<file path="src/rtl/spi_master.sv">
// Mode-0 SPI master: one COUNT_BITS word per accepted start, MSB first on mosi, MSB first from miso.
// Frame sequence LEAD -> SHIFT -> TRAIL -> GAP; every phase and sck half-period is CLK_DIV clk cycles.
module spi_master #(
  parameter int COUNT_BITS = 32,
  parameter int CLK_DIV    = 4
) (
  input  logic                  clk,
  input  logic                  rst_n,
  input  logic                  start,
  input  logic [COUNT_BITS-1:0] tx_data,
  output logic [COUNT_BITS-1:0] rx_data,
  output logic                  busy,
  output logic                  done,
  output logic                  sck,
  output logic                  mosi,
  input  logic                  miso,
  output logic                  ssel
);

  localparam int               BIT_W       = $clog2(COUNT_BITS);
  localparam logic [7:0]       HALF_RELOAD = 8'(CLK_DIV - 1);
  localparam logic [BIT_W-1:0] LAST_BIT    = BIT_W'(COUNT_BITS - 1);

  typedef enum logic [2:0] {
    IDLE  = 3'd0,
    LEAD  = 3'd1,
    SHIFT = 3'd2,
    TRAIL = 3'd3,
    GAP   = 3'd4
  } state_t;

  state_t                state_q, state_d;
  logic [7:0]            half_cnt_q, half_cnt_d;
  logic [BIT_W-1:0]      bit_cnt_q, bit_cnt_d;
  logic [COUNT_BITS-1:0] tx_shift_q, tx_shift_d;
  logic [COUNT_BITS-1:0] rx_shift_q, rx_shift_d;
  logic [COUNT_BITS-1:0] rx_data_q, rx_data_d;
  logic                  sck_q, sck_d;
  logic                  mosi_q, mosi_d;
  logic                  ssel_q, ssel_d;
  logic                  busy_q, busy_d;
  logic                  done_q, done_d;

  logic half_done;
  logic sck_rise;
  logic sck_fall;
  logic last_fall;

  // The end of LEAD doubles as the first sck rise, so SHIFT opens with sck already high.
  assign half_done = (half_cnt_q == 8'd0);
  assign sck_rise  = half_done && ((state_q == LEAD) || ((state_q == SHIFT) && !sck_q));
  assign sck_fall  = half_done && (state_q == SHIFT) && sck_q;
  assign last_fall = sck_fall && (bit_cnt_q == LAST_BIT);

  always_ff @(posedge clk or negedge rst_n) begin
    if (!rst_n) begin
      state_q    <= IDLE;
      half_cnt_q <= '0;
      bit_cnt_q  <= '0;
      tx_shift_q <= '0;
      rx_shift_q <= '0;
      rx_data_q  <= '0;
      sck_q      <= 1'b0;
      mosi_q     <= 1'b0;
      ssel_q     <= 1'b1;
      busy_q     <= 1'b0;
      done_q     <= 1'b0;
    end else begin
      state_q    <= state_d;
      half_cnt_q <= half_cnt_d;
      bit_cnt_q  <= bit_cnt_d;
      tx_shift_q <= tx_shift_d;
      rx_shift_q <= rx_shift_d;
      rx_data_q  <= rx_data_d;
      sck_q      <= sck_d;
      mosi_q     <= mosi_d;
      ssel_q     <= ssel_d;
      busy_q     <= busy_d;
      done_q     <= done_d;
    end
  end

  always_comb begin
    state_d = state_q;
    unique case (state_q)
      IDLE:    if (start)     state_d = LEAD;
      LEAD:    if (half_done) state_d = SHIFT;
      SHIFT:   if (last_fall) state_d = TRAIL;
      TRAIL:   if (half_done) state_d = GAP;
      GAP:     if (half_done) state_d = IDLE;
      default:                state_d = IDLE;
    endcase
  end

  always_comb begin
    half_cnt_d = half_cnt_q;
    bit_cnt_d  = bit_cnt_q;
    tx_shift_d = tx_shift_q;
    rx_shift_d = rx_shift_q;
    rx_data_d  = rx_data_q;
    sck_d      = sck_q;
    mosi_d     = mosi_q;
    ssel_d     = ssel_q;
    busy_d     = busy_q;
    done_d     = 1'b0;

    // Reloading on every expiry also covers every state change, so frames never drift.
    if ((state_q == IDLE) || half_done) begin
      half_cnt_d = HALF_RELOAD;
    end else begin
      half_cnt_d = half_cnt_q - 8'd1;
    end

    if (sck_rise) begin
      sck_d      = 1'b1;
      rx_shift_d = {rx_shift_q[COUNT_BITS-2:0], miso};
    end

    if (sck_fall) begin
      sck_d = 1'b0;
      if (!last_fall) begin
        mosi_d     = tx_shift_q[COUNT_BITS-1];
        tx_shift_d = tx_shift_q << 1;
        bit_cnt_d  = bit_cnt_q + BIT_W'(1);
      end
    end

    unique case (state_q)
      IDLE: begin
        if (start) begin
          tx_shift_d = tx_data << 1;
          mosi_d     = tx_data[COUNT_BITS-1];
          rx_shift_d = '0;
          bit_cnt_d  = '0;
          sck_d      = 1'b0;
          ssel_d     = 1'b0;
          busy_d     = 1'b1;
        end
      end
      TRAIL: begin
        if (half_done) begin
          ssel_d    = 1'b1;
          done_d    = 1'b1;
          rx_data_d = rx_shift_q;
        end
      end
      GAP: begin
        if (half_done) begin
          busy_d = 1'b0;
        end
      end
      default: begin
      end
    endcase
  end

  assign rx_data = rx_data_q;
  assign busy    = busy_q;
  assign done    = done_q;
  assign sck     = sck_q;
  assign mosi    = mosi_q;
  assign ssel    = ssel_q;

endmodule

</file>
<file path="config.mk">
export PLATFORM = asap7
export DESIGN_NAME = spi_master
export DESIGN_NICKNAME = d
export VERILOG_FILES = /design/src/rtl/spi_master.sv
export SDC_FILE = /design/constraint.sdc
export NUM_CORES = 1
export LEC_CHECK = 0
export ABC_CLOCK_PERIOD_IN_PS = 300
export BUFFER_PORTS_ARGS = -buffer_cell BUFx4_ASAP7_75t_R
export CAP_MARGIN = 10
export CELL_PAD_IN_SITES_DETAIL_PLACEMENT = 1
export CELL_PAD_IN_SITES_GLOBAL_PLACEMENT = 1
export CORE_MARGIN = 2
export CORE_UTILIZATION = 43
export CORNER = TC
export CTS_BUF_LIST = BUFx16f_ASAP7_75t_R
export CTS_CLUSTER_DIAMETER = 15
export DETAILED_ROUTE_END_ITERATION = 10
export HOLD_SLACK_MARGIN = 2.0
export PLACE_DENSITY = 0.83
export SYNTH_ARGS = -nofsm -noshare
export SYNTH_HDL_FRONTEND = slang
export SYNTH_SLANG_ARGS = --single-unit
</file>
<file path="constraint.sdc">
# times in ps, capacitances in fF
create_clock -name clk -period 300 [get_ports clk]
set_input_delay 0 -clock clk [delete_from_list [all_inputs] [get_ports clk]]
set_output_delay 0 -clock clk [all_outputs]
set_load 3 [all_outputs]
</file>
# Word level (Yosys, flattened, before mapping)
# Cells that the tools add are included.
# op_classes
n_addsub	2
n_eq_ne	10
muxes	34
n_reduce_logical	16
# op_table
operator	count
two-way mux 32 bit	7
two-way mux 5 bit	4
two-way mux 3 bit	5
one-hot mux 3 bit (5 select lines)	1
two-way mux 1 bit	14
!= test 2 bit (second input constant)	5
zero test 8 bit	1
two-way mux 8 bit	1
subtractor 8 x 1 -> 8 bit (second input constant)	1
== test 3 x 2 -> 1 bit (second input constant)	2
AND reduction 3 bit	2
adder 5 x 1 -> 5 bit (second input constant)	1
== test 5 bit (second input constant)	1
logical AND 1 bit	5
AND reduction 5 bit	1
one-hot mux 1 bit (2 select lines)	2
nonzero test 2 bit	2
== test 3 x 1 -> 1 bit (second input constant)	1
== test 3 bit (second input constant)	1
zero test 3 bit	1
logical OR 1 bit	2
AND reduction 2 bit	1
zero test 1 bit	1
# word_totals
reg_bits	117
in_bits	36
out_inout_bits	37

# Depth between registers and ports, before layout
# Gate-level depths: netlist of the first run.
# logic_depth
word_depth	8
mapped_depth	8
depth_no_buf	5

# Worst setup path after synthesis of the first run
# Ideal clock, no wire load.
# synth_timing
kind	register -> register
from	reg bit_cnt_q[0]
to	reg tx_shift_q[31]
setup_ps	20.6
arrival_time_ps	273.2
required_time_ps	279.4
setup_slack_ps	6.2
stages_incl_launch_ff	8
cell_sequence	DFFASRHQNx1 > OR3x2 > OR3x2 > AO32x1 > BUFx6f > BUFx12f > NOR2x1 > AO221x2
# synth_via
elab_chain_len	6
# synth_rtl
element	line	rtl
start, declared	34	logic [BIT_W-1:0] bit_cnt_q, bit_cnt_d;
start signal, assigned	71	bit_cnt_q <= bit_cnt_d;
== test 5 bit *	53	assign last_fall = sck_fall && (bit_cnt_q == LAST_BIT);
logical AND 1 bit *	53	
two-way mux 32 bit *	121	if (!last_fall) begin
two-way mux 32 bit *	119	if (sck_fall) begin
two-way mux 32 bit	130	if (start) begin
two-way mux 32 bit *	128	unique case (state_q)
end signal, assigned	72	tx_shift_q <= tx_shift_d;
end, declared	35	logic [COUNT_BITS-1:0] tx_shift_q, tx_shift_d;
# Every way passes the cells marked *; elsewhere a longest branch is shown, timed or not.
# A chain may end at the register's enable or synchronous reset.

# Worst setup path in the final report of the first run
# layout_timing
from	reg half_cnt_q[2]
to	reg tx_shift_q[6]
# layout_via
elab_chain_len	8
# layout_rtl
element	line	rtl
start, declared	33	logic [7:0] half_cnt_q, half_cnt_d;
start signal, assigned	70	half_cnt_q <= half_cnt_d;
zero test 8 bit *	50	assign half_done = (half_cnt_q == 8'd0);
logical AND 1 bit * (2 in a row)	52	assign sck_fall = half_done && (state_q == SHIFT) && sck_q;
logical AND 1 bit	53	
two-way mux 32 bit	121	
two-way mux 32 bit *	119	
two-way mux 32 bit	130	
two-way mux 32 bit *	128	
# Marked as above.

==> metrics list, run 1 <==
- The final route contains 5820 vias.
* Ratio of cells with drive above 1 in the final layout: 40.3%
* Maximum fanout count along the critical path: 23
- Post-Route WL: about 1900 um
* Synthesized-area fraction occupied by ao, oa, aoi and oai cells: 18.4%
- Die extent in y: 17.6 um
* Final setup violation count: 0
* Tightest hold margin: 4.60 ps
- Dividing the detail-routed via count by the number of cells gives 6.43.
- Post-synthesis cell area: ~80 um2
- Number of warnings printed during yosys synthesis: 1
* Simple-gate share of the synthesized area: 15.8%
* Required @ worst endpoint: 352 ps
- By area, the combinational part of the netlist is dominated by compound AO/OA/AOI/OAI gates.
- The worst pin sits at a relative slew slack of 63.3%.
* Highest Clock Rate: 3.36 GHz
* Worst EP arrival: 349 ps
- Number of max-cap violations: 0
- Site row count: 49
- CTS placed an instance of BUFx16f at the clock tree root.
* Remaining Overflow, GRT: 0
* Worst Path Class, Setup: reg -> reg
- Detailed placement ended at an HPWL of 1160 um.
- Filler cell count: between 1000 and 1500
* Layout-stage area growth over the synthesis result: 34.6%
- The first global-routing pass estimated 3010 um of wire.
- The top cell types in the final layout, fill and taps aside, are DFFASRHQNx1, TIEHIx1, INVx1.
- The flow ran to the end, and the final reports show no timing, DRC or antenna violations.
- In this run the power density over the cells is 8970 nW/um2.
- TritonCTS built the clock tree.
- Final antenna diode count: 0
* IO Pins: 73
- Across every metal layer, demand over resource in global routing totals 7.57%.
* Clock Skew: 10.6 ps
- Once detail routing completed, the nets flagged for antenna violations numbered 0.
* Final Wtd Congestion: approximately 0.55
* Peak supply drop: between 5 and 6 mV
- The synthesized netlist devotes 0% of its cell area to adder and majority cells.
- Iter 0 DRT Violations: 230
- The clock passes through at most 2 buffers.
- In this run the tool buffered the top-level ports with 72 buffer cells.
- Number of global-route vias before repair: 5856
* Post-layout total power: 0.967 mW
- The die covers between 300 and 400 um2.
- The clock net in this run drives a total of between 100 and 150 sinks.
- The H-tree generated during clock tree synthesis spans 4 levels.
- The worst setup path is launched from a flop.
- Std-Cell Core Area: between 150 and 200 um2
- For the pin with the worst max-slew slack, the measured transition is roughly 120 ps.
* Cells after Synth: between 500 and 600
* Total iterations of the first detailed-routing run: 4
- At the end of the flow, the number of nets in the layout was 832.
- The clock reaches the later pin of the worst-skew pair after ~61 ps.
- The initial utilization of the core area, before any placement, comes to between 40% and 50%.
- The synthesized netlist devotes 1.00% of its cell area to XOR and XNOR gates.
* Worst R2R Setup Slack: between 2 and 3 ps
- The tightest min-delay check is of the in -> async type.
- Final hold violations: 0
- STA classifies the critical path endpoint as a flop.
- Remaining DRCs: 0
- The worst path uses between 90% and 100% of the clock period.
- Avg WL per Cell: 2.08 um
* Final critical path time including I/O delays and setup: 297 ps
- The number of clock buffers added by TritonCTS is 17.
- Count of distinct cell types in the synthesized netlist: 33
- Clock-pin slew was measured on the worst setup and hold paths at approximately 11 ps.
- The floorplan step set the die width to 17.6 um.
* Largest net degree at the start of global routing: 61
* Number of synthesized register bits: 117
- The number of pins exceeding their max-slew limit in the final report was 0.
- For this run, the register share of the synthesized area comes to between 50% and 60%.
- In this run the mean area of a mapped cell was 0.156 um2.
- In this run the static leakage power is 95.6 nW.
[kinds of logic (layout without fill, tap and decap cells)]
logic type | after synthesis | after routing
compound gates | 119 | 119
xor+xnor | 5 | 5
simple gates | 136 | 136
other cells | 1 | 117
flops | 117 | 117
buf+inv | 134 | 313
[sequential cells by signal, summed over array words and instances (netlist names)]
name,count
rx_shift_q,32
busy,1
done,1
mosi,1
ssel,1
state_q,3
tx_shift_q,32
bit_cnt_q,5
rx_data,32
half_cnt_q,8
sck,1
[metal layers]
layer,wire length [um],share of wire (%),GRT usage [%]
M4,135,7.2,2.57
M3,1040,55,17.0
M7,0,0,0
M6,0,0,0
M5,70,3.7,2.16
M2,640,34,14.9
[cell usage after synthesis]
cell           n  share of area [%]
DFFASRHQNx1  117                 55
INVx1        103                5.6
NAND2x1       70                7.6
OA21x2        38                4.8
NOR2x1        33                3.6
OA211x2       33                4.8
AO221x2       28                5.6
BUFx2         18                1.6
BUFx3          9               0.98
AND2x2         6               0.66
AND3x1         6               0.66
AOI21x1        6               0.87
AND4x1         5               0.64
OAI21x1        5               0.73
OR3x1          4               0.44
XNOR2x2        4               0.80
BUFx12f        3               0.98
OR4x1          3               0.38
AND5x1         2               0.29
AND5x2         2               0.73
AO21x1         2               0.22
AO221x1        2               0.36
AO32x1         2               0.29
OR3x2          2               0.25
AND2x4         1               0.18
AOI211x1       1               0.22
AOI22x1        1               0.18
BUFx6f         1               0.18
NAND3x1        1               0.20
OA31x2         1               0.27
OR2x2          1               0.11
TIEHIx1        1              0.055
XOR2x2         1               0.20
[final cells by class]
cell class / count / area (um2) / share of cell area (%)
multi-input cells: 260 / 28.2 / 26.2
inverters: 103 / 4.52 / 4.19
clock inverters: 13 / 0.729 / 0.676
flip-flops and latches: 117 / 44.4 / 41.1
repair buffers: 180 / 16.6 / 15.4
clock buffers: 17 / 5.45 / 5.06
tie cells: 117 / 5.12 / 4.75
well taps: 98 / 2.86 / 2.65
[what timing repair did]
item / 4_1_cts / 5_1_grt
endpoints found under the hold margin: 94 / 0
setup buffers: 0 / 2
endpoints found under the setup margin: 0 / 51
hold buffers: 73 / 0
[stage by stage]
stage                     TNS [ps]  cells  setup slack, ps  util, %  area (um2)
final                            0    905             2.60     60.1         108
after global routing         -3.04    905            -1.61     60.1         108
after CTS                        0    903             1.21     59.8         107
after detailed placement         0    800             5.92     53.3        95.7
after global placement           0    800             12.1     53.3        95.7
after floorplan                  0    628             6.24        -        85.2
[critical path, stage by stage (launching register included)]
cell and delay (ps):
DFFASRHQNx1 72, AND5x2 50, AND2x4 30, AO32x1 35, BUFx6f 35, NOR2x1 19
AO221x2 38
[where the power goes]
group          internal [mW]  switching (mW)  total, mW
combinational         0.0259          0.0291     0.0550
sequential             0.301         0.00104      0.302
clock                  0.395           0.215      0.610
[final timing paths]
| check | from | endpoint | depth (start not counted) |
|---|---|---|---|
| max in group asynchronous | rst_n | rx_shift_q[11] | 5 |
| worst max register to register | half_cnt_q[2] | tx_shift_q[6] | 6 |
| worst min-delay path | rst_n | ssel | 5 |
| min in group clk | start | mosi | 4 |
| worst max-delay path | half_cnt_q[2] | tx_shift_q[6] | 6 |
| worst min register to register | bit_cnt_q[2] | bit_cnt_q[2] | 1 |
(Power assumes the default switching activity.)
==> inputs of run 2 (changes only) <==
--- a/config.mk
+++ b/config.mk
@@ -6,11 +6,11 @@
 export NUM_CORES = 1
 export LEC_CHECK = 0
 export ABC_CLOCK_PERIOD_IN_PS = 300
-export BUFFER_PORTS_ARGS = -buffer_cell BUFx4_ASAP7_75t_R
+export BUFFER_PORTS_ARGS = -buffer_cell BUFx2_ASAP7_75t_R
 export CAP_MARGIN = 10
 export CELL_PAD_IN_SITES_DETAIL_PLACEMENT = 1
 export CELL_PAD_IN_SITES_GLOBAL_PLACEMENT = 1
-export CORE_MARGIN = 2
+export CORE_MARGIN = 1
 export CORE_UTILIZATION = 43
 export CORNER = TC
 export CTS_BUF_LIST = BUFx16f_ASAP7_75t_R
==> metrics list, run 2 (synthesis results as in run 1) <==
- PortBufs: 72
* Post-DP HPWL: 1070 um
* Worst R2R Setup Slack: 6 ps
- Once placement finished, the instance area stood at 93.0 um2.
* Die Span X: about 16 um
- After detailed routing, the average wire length per cell comes to 1.97 um.
- Total leakage power: 88.1 nW
* Design Area, Final: 105 um2
- Highest Clock Rate: 3.40 GHz
* Crit-path cells: AND5x2 -> AND2x4 -> AO32x1 -> BUFx6f -> NOR2x1 -> AO221x2
* Via density: 6.42
- The floorplan step defined a core boundary enclosing 184 um2.
- Of all nets on the critical path, the largest fanout is 23.
- Initial standard-cell utilization of the core: 43.6%
* Most frequent standard cell in the layout excluding fill and tap cells: BUFx2
* Remaining DRCs: 0
* CTS Root Cell: BUFx16f
* Cell with the largest stage delay on the worst path: DFFASRHQNx1
* Max Slew Vio Count: 0
- The critical path is of the reg -> reg type.
- The run finished with clean final reports.
* Worst Tran Pin Value: roughly 180 ps
* Die extent in y: 15.6 um
- Ratio of cells with drive above 1 in the final layout: 40.2%
* Post-Route WL: 1780 um
- Clock tree from TritonCTS: built
- TritonCTS Sinks: 117
- In this run the critical register-to-register path is launched from half_cnt_q[2].
* Clock Skew: 8.80 ps
- Number of global-route vias before repair: 5689
* Final setup violation count: 0
* Rel. slew slack: 43.3%
* Hold crit path type: in -> reg
- Final critical path time including I/O delays and setup: 294 ps
- The hold violation count in the final report came to 0.
- Filler cell count: ~1300
- Critical hold path startpoint: tx_data[11]
- Buffer levels on the longest clock path: 2
* Layout-stage area growth over the synthesis result: 31.2%
* Antenna violation net count after detailed routing: 0
- Die area: between 200 and 250 um2
- After global routing the overflow that remains totals 0.
- For the final routed database, the setup TNS stands at 0 ps.
* Overall fraction of global-route tracks in use: under 10%
- Largest net degree at the start of global routing: 40
- After the last flow step, the layout net total stands at 827.
* CTS H-Tree Depth: 4
- Worst-path clk slew: 11 ps
* Via count of the routed design: 5800
- Crit path capture type: flop
- Insertion delay of the later-clocked pin in the worst-skew pair: about 60 ps
* Total iterations of the first detailed-routing run: 4
- Final antenna diode count: 0
- Peak supply drop: 5.68 mV
* Worst stage delay on the critical path: about 66 ps
- The number of clock buffers added by TritonCTS is 17.
- Final critical-path share of the clock period: 98.0%
- Element type at the critical path start: flop
- In this run the core area contains 50 standard-cell rows.
- Dividing total power by cell area gives a power density of 9280 nW/um2.
- Number of max-cap violations: 0
- The design draws 0.976 mW.
- Iter 0 DRT Violations: 159
- Tracing the worst setup path back leads to its startpoint at half_cnt_q[2].
* Required @ worst endpoint: approximately 350 ps
- The first global-routing pass estimated 2850 um of wire.
* RSZ-0062 raised after global routing: no
- Data on the critical path arrives at its endpoint at 340 ps.
* Top library cells by usage in the layout, fill and taps aside: BUFx2, DFFASRHQNx1, TIEHIx1
- Final Wtd Congestion: 0.577
- In this run the count of I/O pins placed on the die edge is 73.
[run 2: cell count changes in the layout (fill, tap and decap cells not counted), moves of 2 or more]
cell    change
BUFx2      +73
BUFx4      -72
BUFx4f      -4
INVx1       -2
INVx3       +2
[run 2: power by group]
part           switching [mW]  internal [mW]
logic                  0.0287         0.0212
clock network           0.226          0.399
registers             0.00106          0.301
total                   0.255          0.721
[run 2: routing by layer]
metal | global-route usage, % | share of wire [%] | routed length [um]
M2 | 19.0 | 35 | 620
M7 | 0 | 0 | 0
M4 | 2.45 | 6.7 | 119
M3 | 20.0 | 55 | 988
M6 | 0 | 0 | 0
M5 | 2.80 | 3.1 | 55
[run 2: final timing paths]
| check | cells after the start | endpoint |
|---|---|---|
| worst max-delay path | 6 | tx_shift_q[6] |
| worst min-delay path | 4 | tx_shift_q[12] |
| worst max register to register | 6 | tx_shift_q[6] |
| worst min register to register | 1 | busy |
| max in group asynchronous | 5 | ssel |
| min in group asynchronous | 5 | state_q[2] |
[run 2: timing repair]
item / 4_1_cts / 5_1_grt
setup endpoints to repair: 0 / 34
hold endpoints to repair: 71 / 0
setup buffers: 0 / 3
gates resized for setup: 0 / 2
hold buffers: 74 / 0
[run 2: through the flow]
| stage | instances | utilization (%) | hold WS, ps | setup WS [ps] |
|---|---|---|---|---|
| 4_1_cts | 901 | 57.0 | 2.65 | 3.67 |
| 3_3_place_gp | 795 | 50.6 | 28.2 | 15.2 |
| 3_5_place_dp | 795 | 50.6 | 28.1 | 11.8 |
| 2_1_floorplan | 628 | - | -26.7 | 6.24 |
| 5_1_grt | 904 | 57.2 | 5.11 | 0.834 |
| 6_report | 904 | 57.2 | 7.63 | 6.12 |
[run 2: critical path: cells and delay by family, from the launching register on]
kind / cells / cell delay, ps
DFF: 1 / 66
AOI/OAI and AO/OA: 2 / 72
buffers and inverters: 1 / 36
and+or+nand+nor: 3 / 96
[run 2: final cells by class]
cell class | count | area (um2) | area share (%)
Clock buffer | 17 | 5.45 | 5.19
Clock inverter | 15 | 0.933 | 0.888
Inverter | 103 | 4.52 | 4.30
Multi-Input combinational cell | 260 | 28.2 | 26.9
Sequential cell | 117 | 44.4 | 42.2
Tap cell | 100 | 2.92 | 2.77
Tie cell | 117 | 5.12 | 4.87
Timing Repair Buffer | 175 | 13.6 | 12.9
==> inputs of run 3 (changes only) <==
--- a/config.mk
+++ b/config.mk
@@ -18,6 +18,7 @@
 export DETAILED_ROUTE_END_ITERATION = 10
 export HOLD_SLACK_MARGIN = 2.0
 export PLACE_DENSITY = 0.83
+export REMOVE_ABC_BUFFERS = 1
 export SYNTH_ARGS = -nofsm -noshare
 export SYNTH_HDL_FRONTEND = slang
 export SYNTH_SLANG_ARGS = --single-unit
==> metrics list, run 3 (synthesis results as in run 1) <==
* Worst stage delay on the critical path: 71 ps
- Grouping stages by cell kind, the critical path spends the most delay in simple AND/OR/NAND/NOR gates.
- The detail route stage leaves a number of antenna-violating nets equal to 0.
- Insertion delay of the later-clocked pin in the worst-skew pair: slightly below 70 ps
- First-pass GRT wire length: between 2000 and 3000 um
- The critical path goes through AND4x1 -> NAND2x1 -> OR4x1 -> BUFx4 -> NAND2x1 -> OA21x2.
* Top cell by count, worst path: NAND2x1
- In the final layout, the share of cells above drive strength 1 is between 40% and 50%.
- Worst Tran Pin Value: 158 ps
- Iter 0 DRT Violations: 183
* Peak supply drop: around 5.0 mV
* TritonCTS Sinks: 117
- Max Slew Vio Count: 0
- PnR worst setup slack: -7.24 ps
* Crit path capture type: flop
- Setup repair after global routing could not meet its margin everywhere.
* Tightest hold margin: -0.179 ps
* Placed Instances: 792
* Hold crit path type: in -> reg
- Layout-stage area growth over the synthesis result: 34.2%
- Via count of the routed design: around 5800
- Clock tree synthesis inserted a total of 17 buffers.
- In this run the top signal layer used is M5.
- After detailed routing, the number of remaining DRC violations is 0.
- The hold violation count in the final report is 1.
- The die is approximately 16 um wide.
* Detailed-routed wire length on M4: between 100 and 150 um
- The die is between 15 and 20 um tall.
- Avg WL per Cell: 2.05 um
- Across every metal layer, demand over resource in global routing totals a little under a tenth.
* Site row count: 50
- PortBufs: 72
- Counting buffers and inverters, the worst setup path is 6 cells deep.
- The die covers 245 um2.
- Clock Skew: roughly 16 ps
- Total Nets Final: 848
* Crit path buffers/inverters: 1
* Remaining Overflow, GRT: 0
- Largest net degree at the start of global routing: 55
* Total iterations of the first detailed-routing run: 6
- At the end of routability-driven placement, the weighted congestion stood at between 0.5 and 0.6.
* Highest Clock Rate: 3.25 GHz
- M2 Routed Length: 656 um
- Setup slack on the worst reg-to-reg path comes out at -7 ps.
- Top library cells by usage in the layout, fill and taps aside: BUFx2, DFFASRHQNx1, TIEHIx1
- The final reports fail on hold timing, setup timing.
- The setup path with the least slack is of type reg -> reg.
- TritonCTS built the clock tree.
* Buffer levels on the longest clock path: 2
- Maximum fanout count along the critical path: 13
* Length of routed M3 wiring: 1030 um
* Post-Route WL: 1890 um
- Post-DP HPWL: 1060 um
- Number of global-route vias before repair: approximately 5700
- Via density: 6.31
* Outcome: complete, but fails checks
- Rel. slew slack: between 50% and 60%
* Final antenna diode count: 0
* Power per cell area: 9130 nW/um2
* Element type at the critical path start: flop
- Leaving out fill and tap cells, the most frequent cell in the layout is BUFx2.
- Data on the critical path is required at its endpoint by 337 ps.
- Cell with the largest stage delay on the worst path: DFFASRHQNx1
- The tree is rooted in a BUFx16f.
- The core region is 184 um2.
- The worst hold path passes through 4 cells.
* Total leakage power: 93.4 nW
* Worst EP arrival: roughly 340 ps
* Final critical-path share of the clock period: 102%
* IO Pins: 73
* Final setup violation count: 12
- The tool flagged a number of max-cap violations equal to 0.
- Cells on worst reg2reg path: 6
- The H-tree was split into 4 levels.
* Initial standard-cell utilization of the core: 43.6%
- For the finished layout, the period the worst path requires is 307 ps.
- After clock tree synthesis, the clock-pin slew on the worst setup and hold paths is between 10 and 15 ps.
* Number of cells in the finished layout apart from fillers: 924
run 3: power breakdown:
group	total, mW	switching (mW)	leakage, nW	internal, mW
Sequential	0.302	0.00104	19.0	0.300
Combinational	0.0527	0.0298	64.9	0.0228
Clock	0.627	0.228	9.59	0.399
run 3: per-stage QoR:
step	setup WS [ps]	instance area, um2	setup TNS, ps	power, mW	utilization, %
floorplan	-144	82.2	-11537	0.321	-
global route	-8.82	108	-53.0	1.01	58.5
global placement	16.5	92.9	0	0.340	50.6
finish	-7.24	108	-30.0	0.981	58.5
CTS	4.27	105	0	0.979	57.0
detailed placement	11.9	92.9	0	0.340	50.6
run 3: repair_timing:
item	in CTS	in global routing
hold buffers	75	8
resized for setup	0	12
setup endpoints to repair	0	40
setup buffers	0	13
hold endpoints to repair	67	8
run 3: worst reg2reg max path, delay by kind of cell (launching register included):
kind | cells | stage delay (ps)
compound gates | 1 | 23
simple gates | 4 | 133
flops | 1 | 71
buf+inv | 1 | 50
run 3: layout make-up:
cell class                      instances  area (um2)
Tie cell                              117        5.12
Clock inverter                         14       0.919
Tap cell                              100        2.92
Timing Repair Buffer                  196        16.0
Sequential cell                       117        44.4
Multi-Input combinational cell        260        28.3
Clock buffer                           17        5.45
Fill cell                            1307        76.2
Inverter                              103        4.51
run 3: worst paths after layout:
kind                                from              to
min in group asynchronous          rst_n  tx_shift_q[11]
max in group asynchronous          rst_n            ssel
min                          tx_data[16]  tx_shift_q[17]
max                        half_cnt_q[4]     rx_data[25]
max reg2reg                half_cnt_q[4]     rx_data[25]
min reg2reg                         busy            busy
run 3: per-layer routing:
metal  vias to the layer above  track usage, %
M1                        2154               -
M3                         330            19.3
M7                           -               0
M2                        3288            18.6
M4                          54            3.12
M5                           0            3.13
M6                           0               0
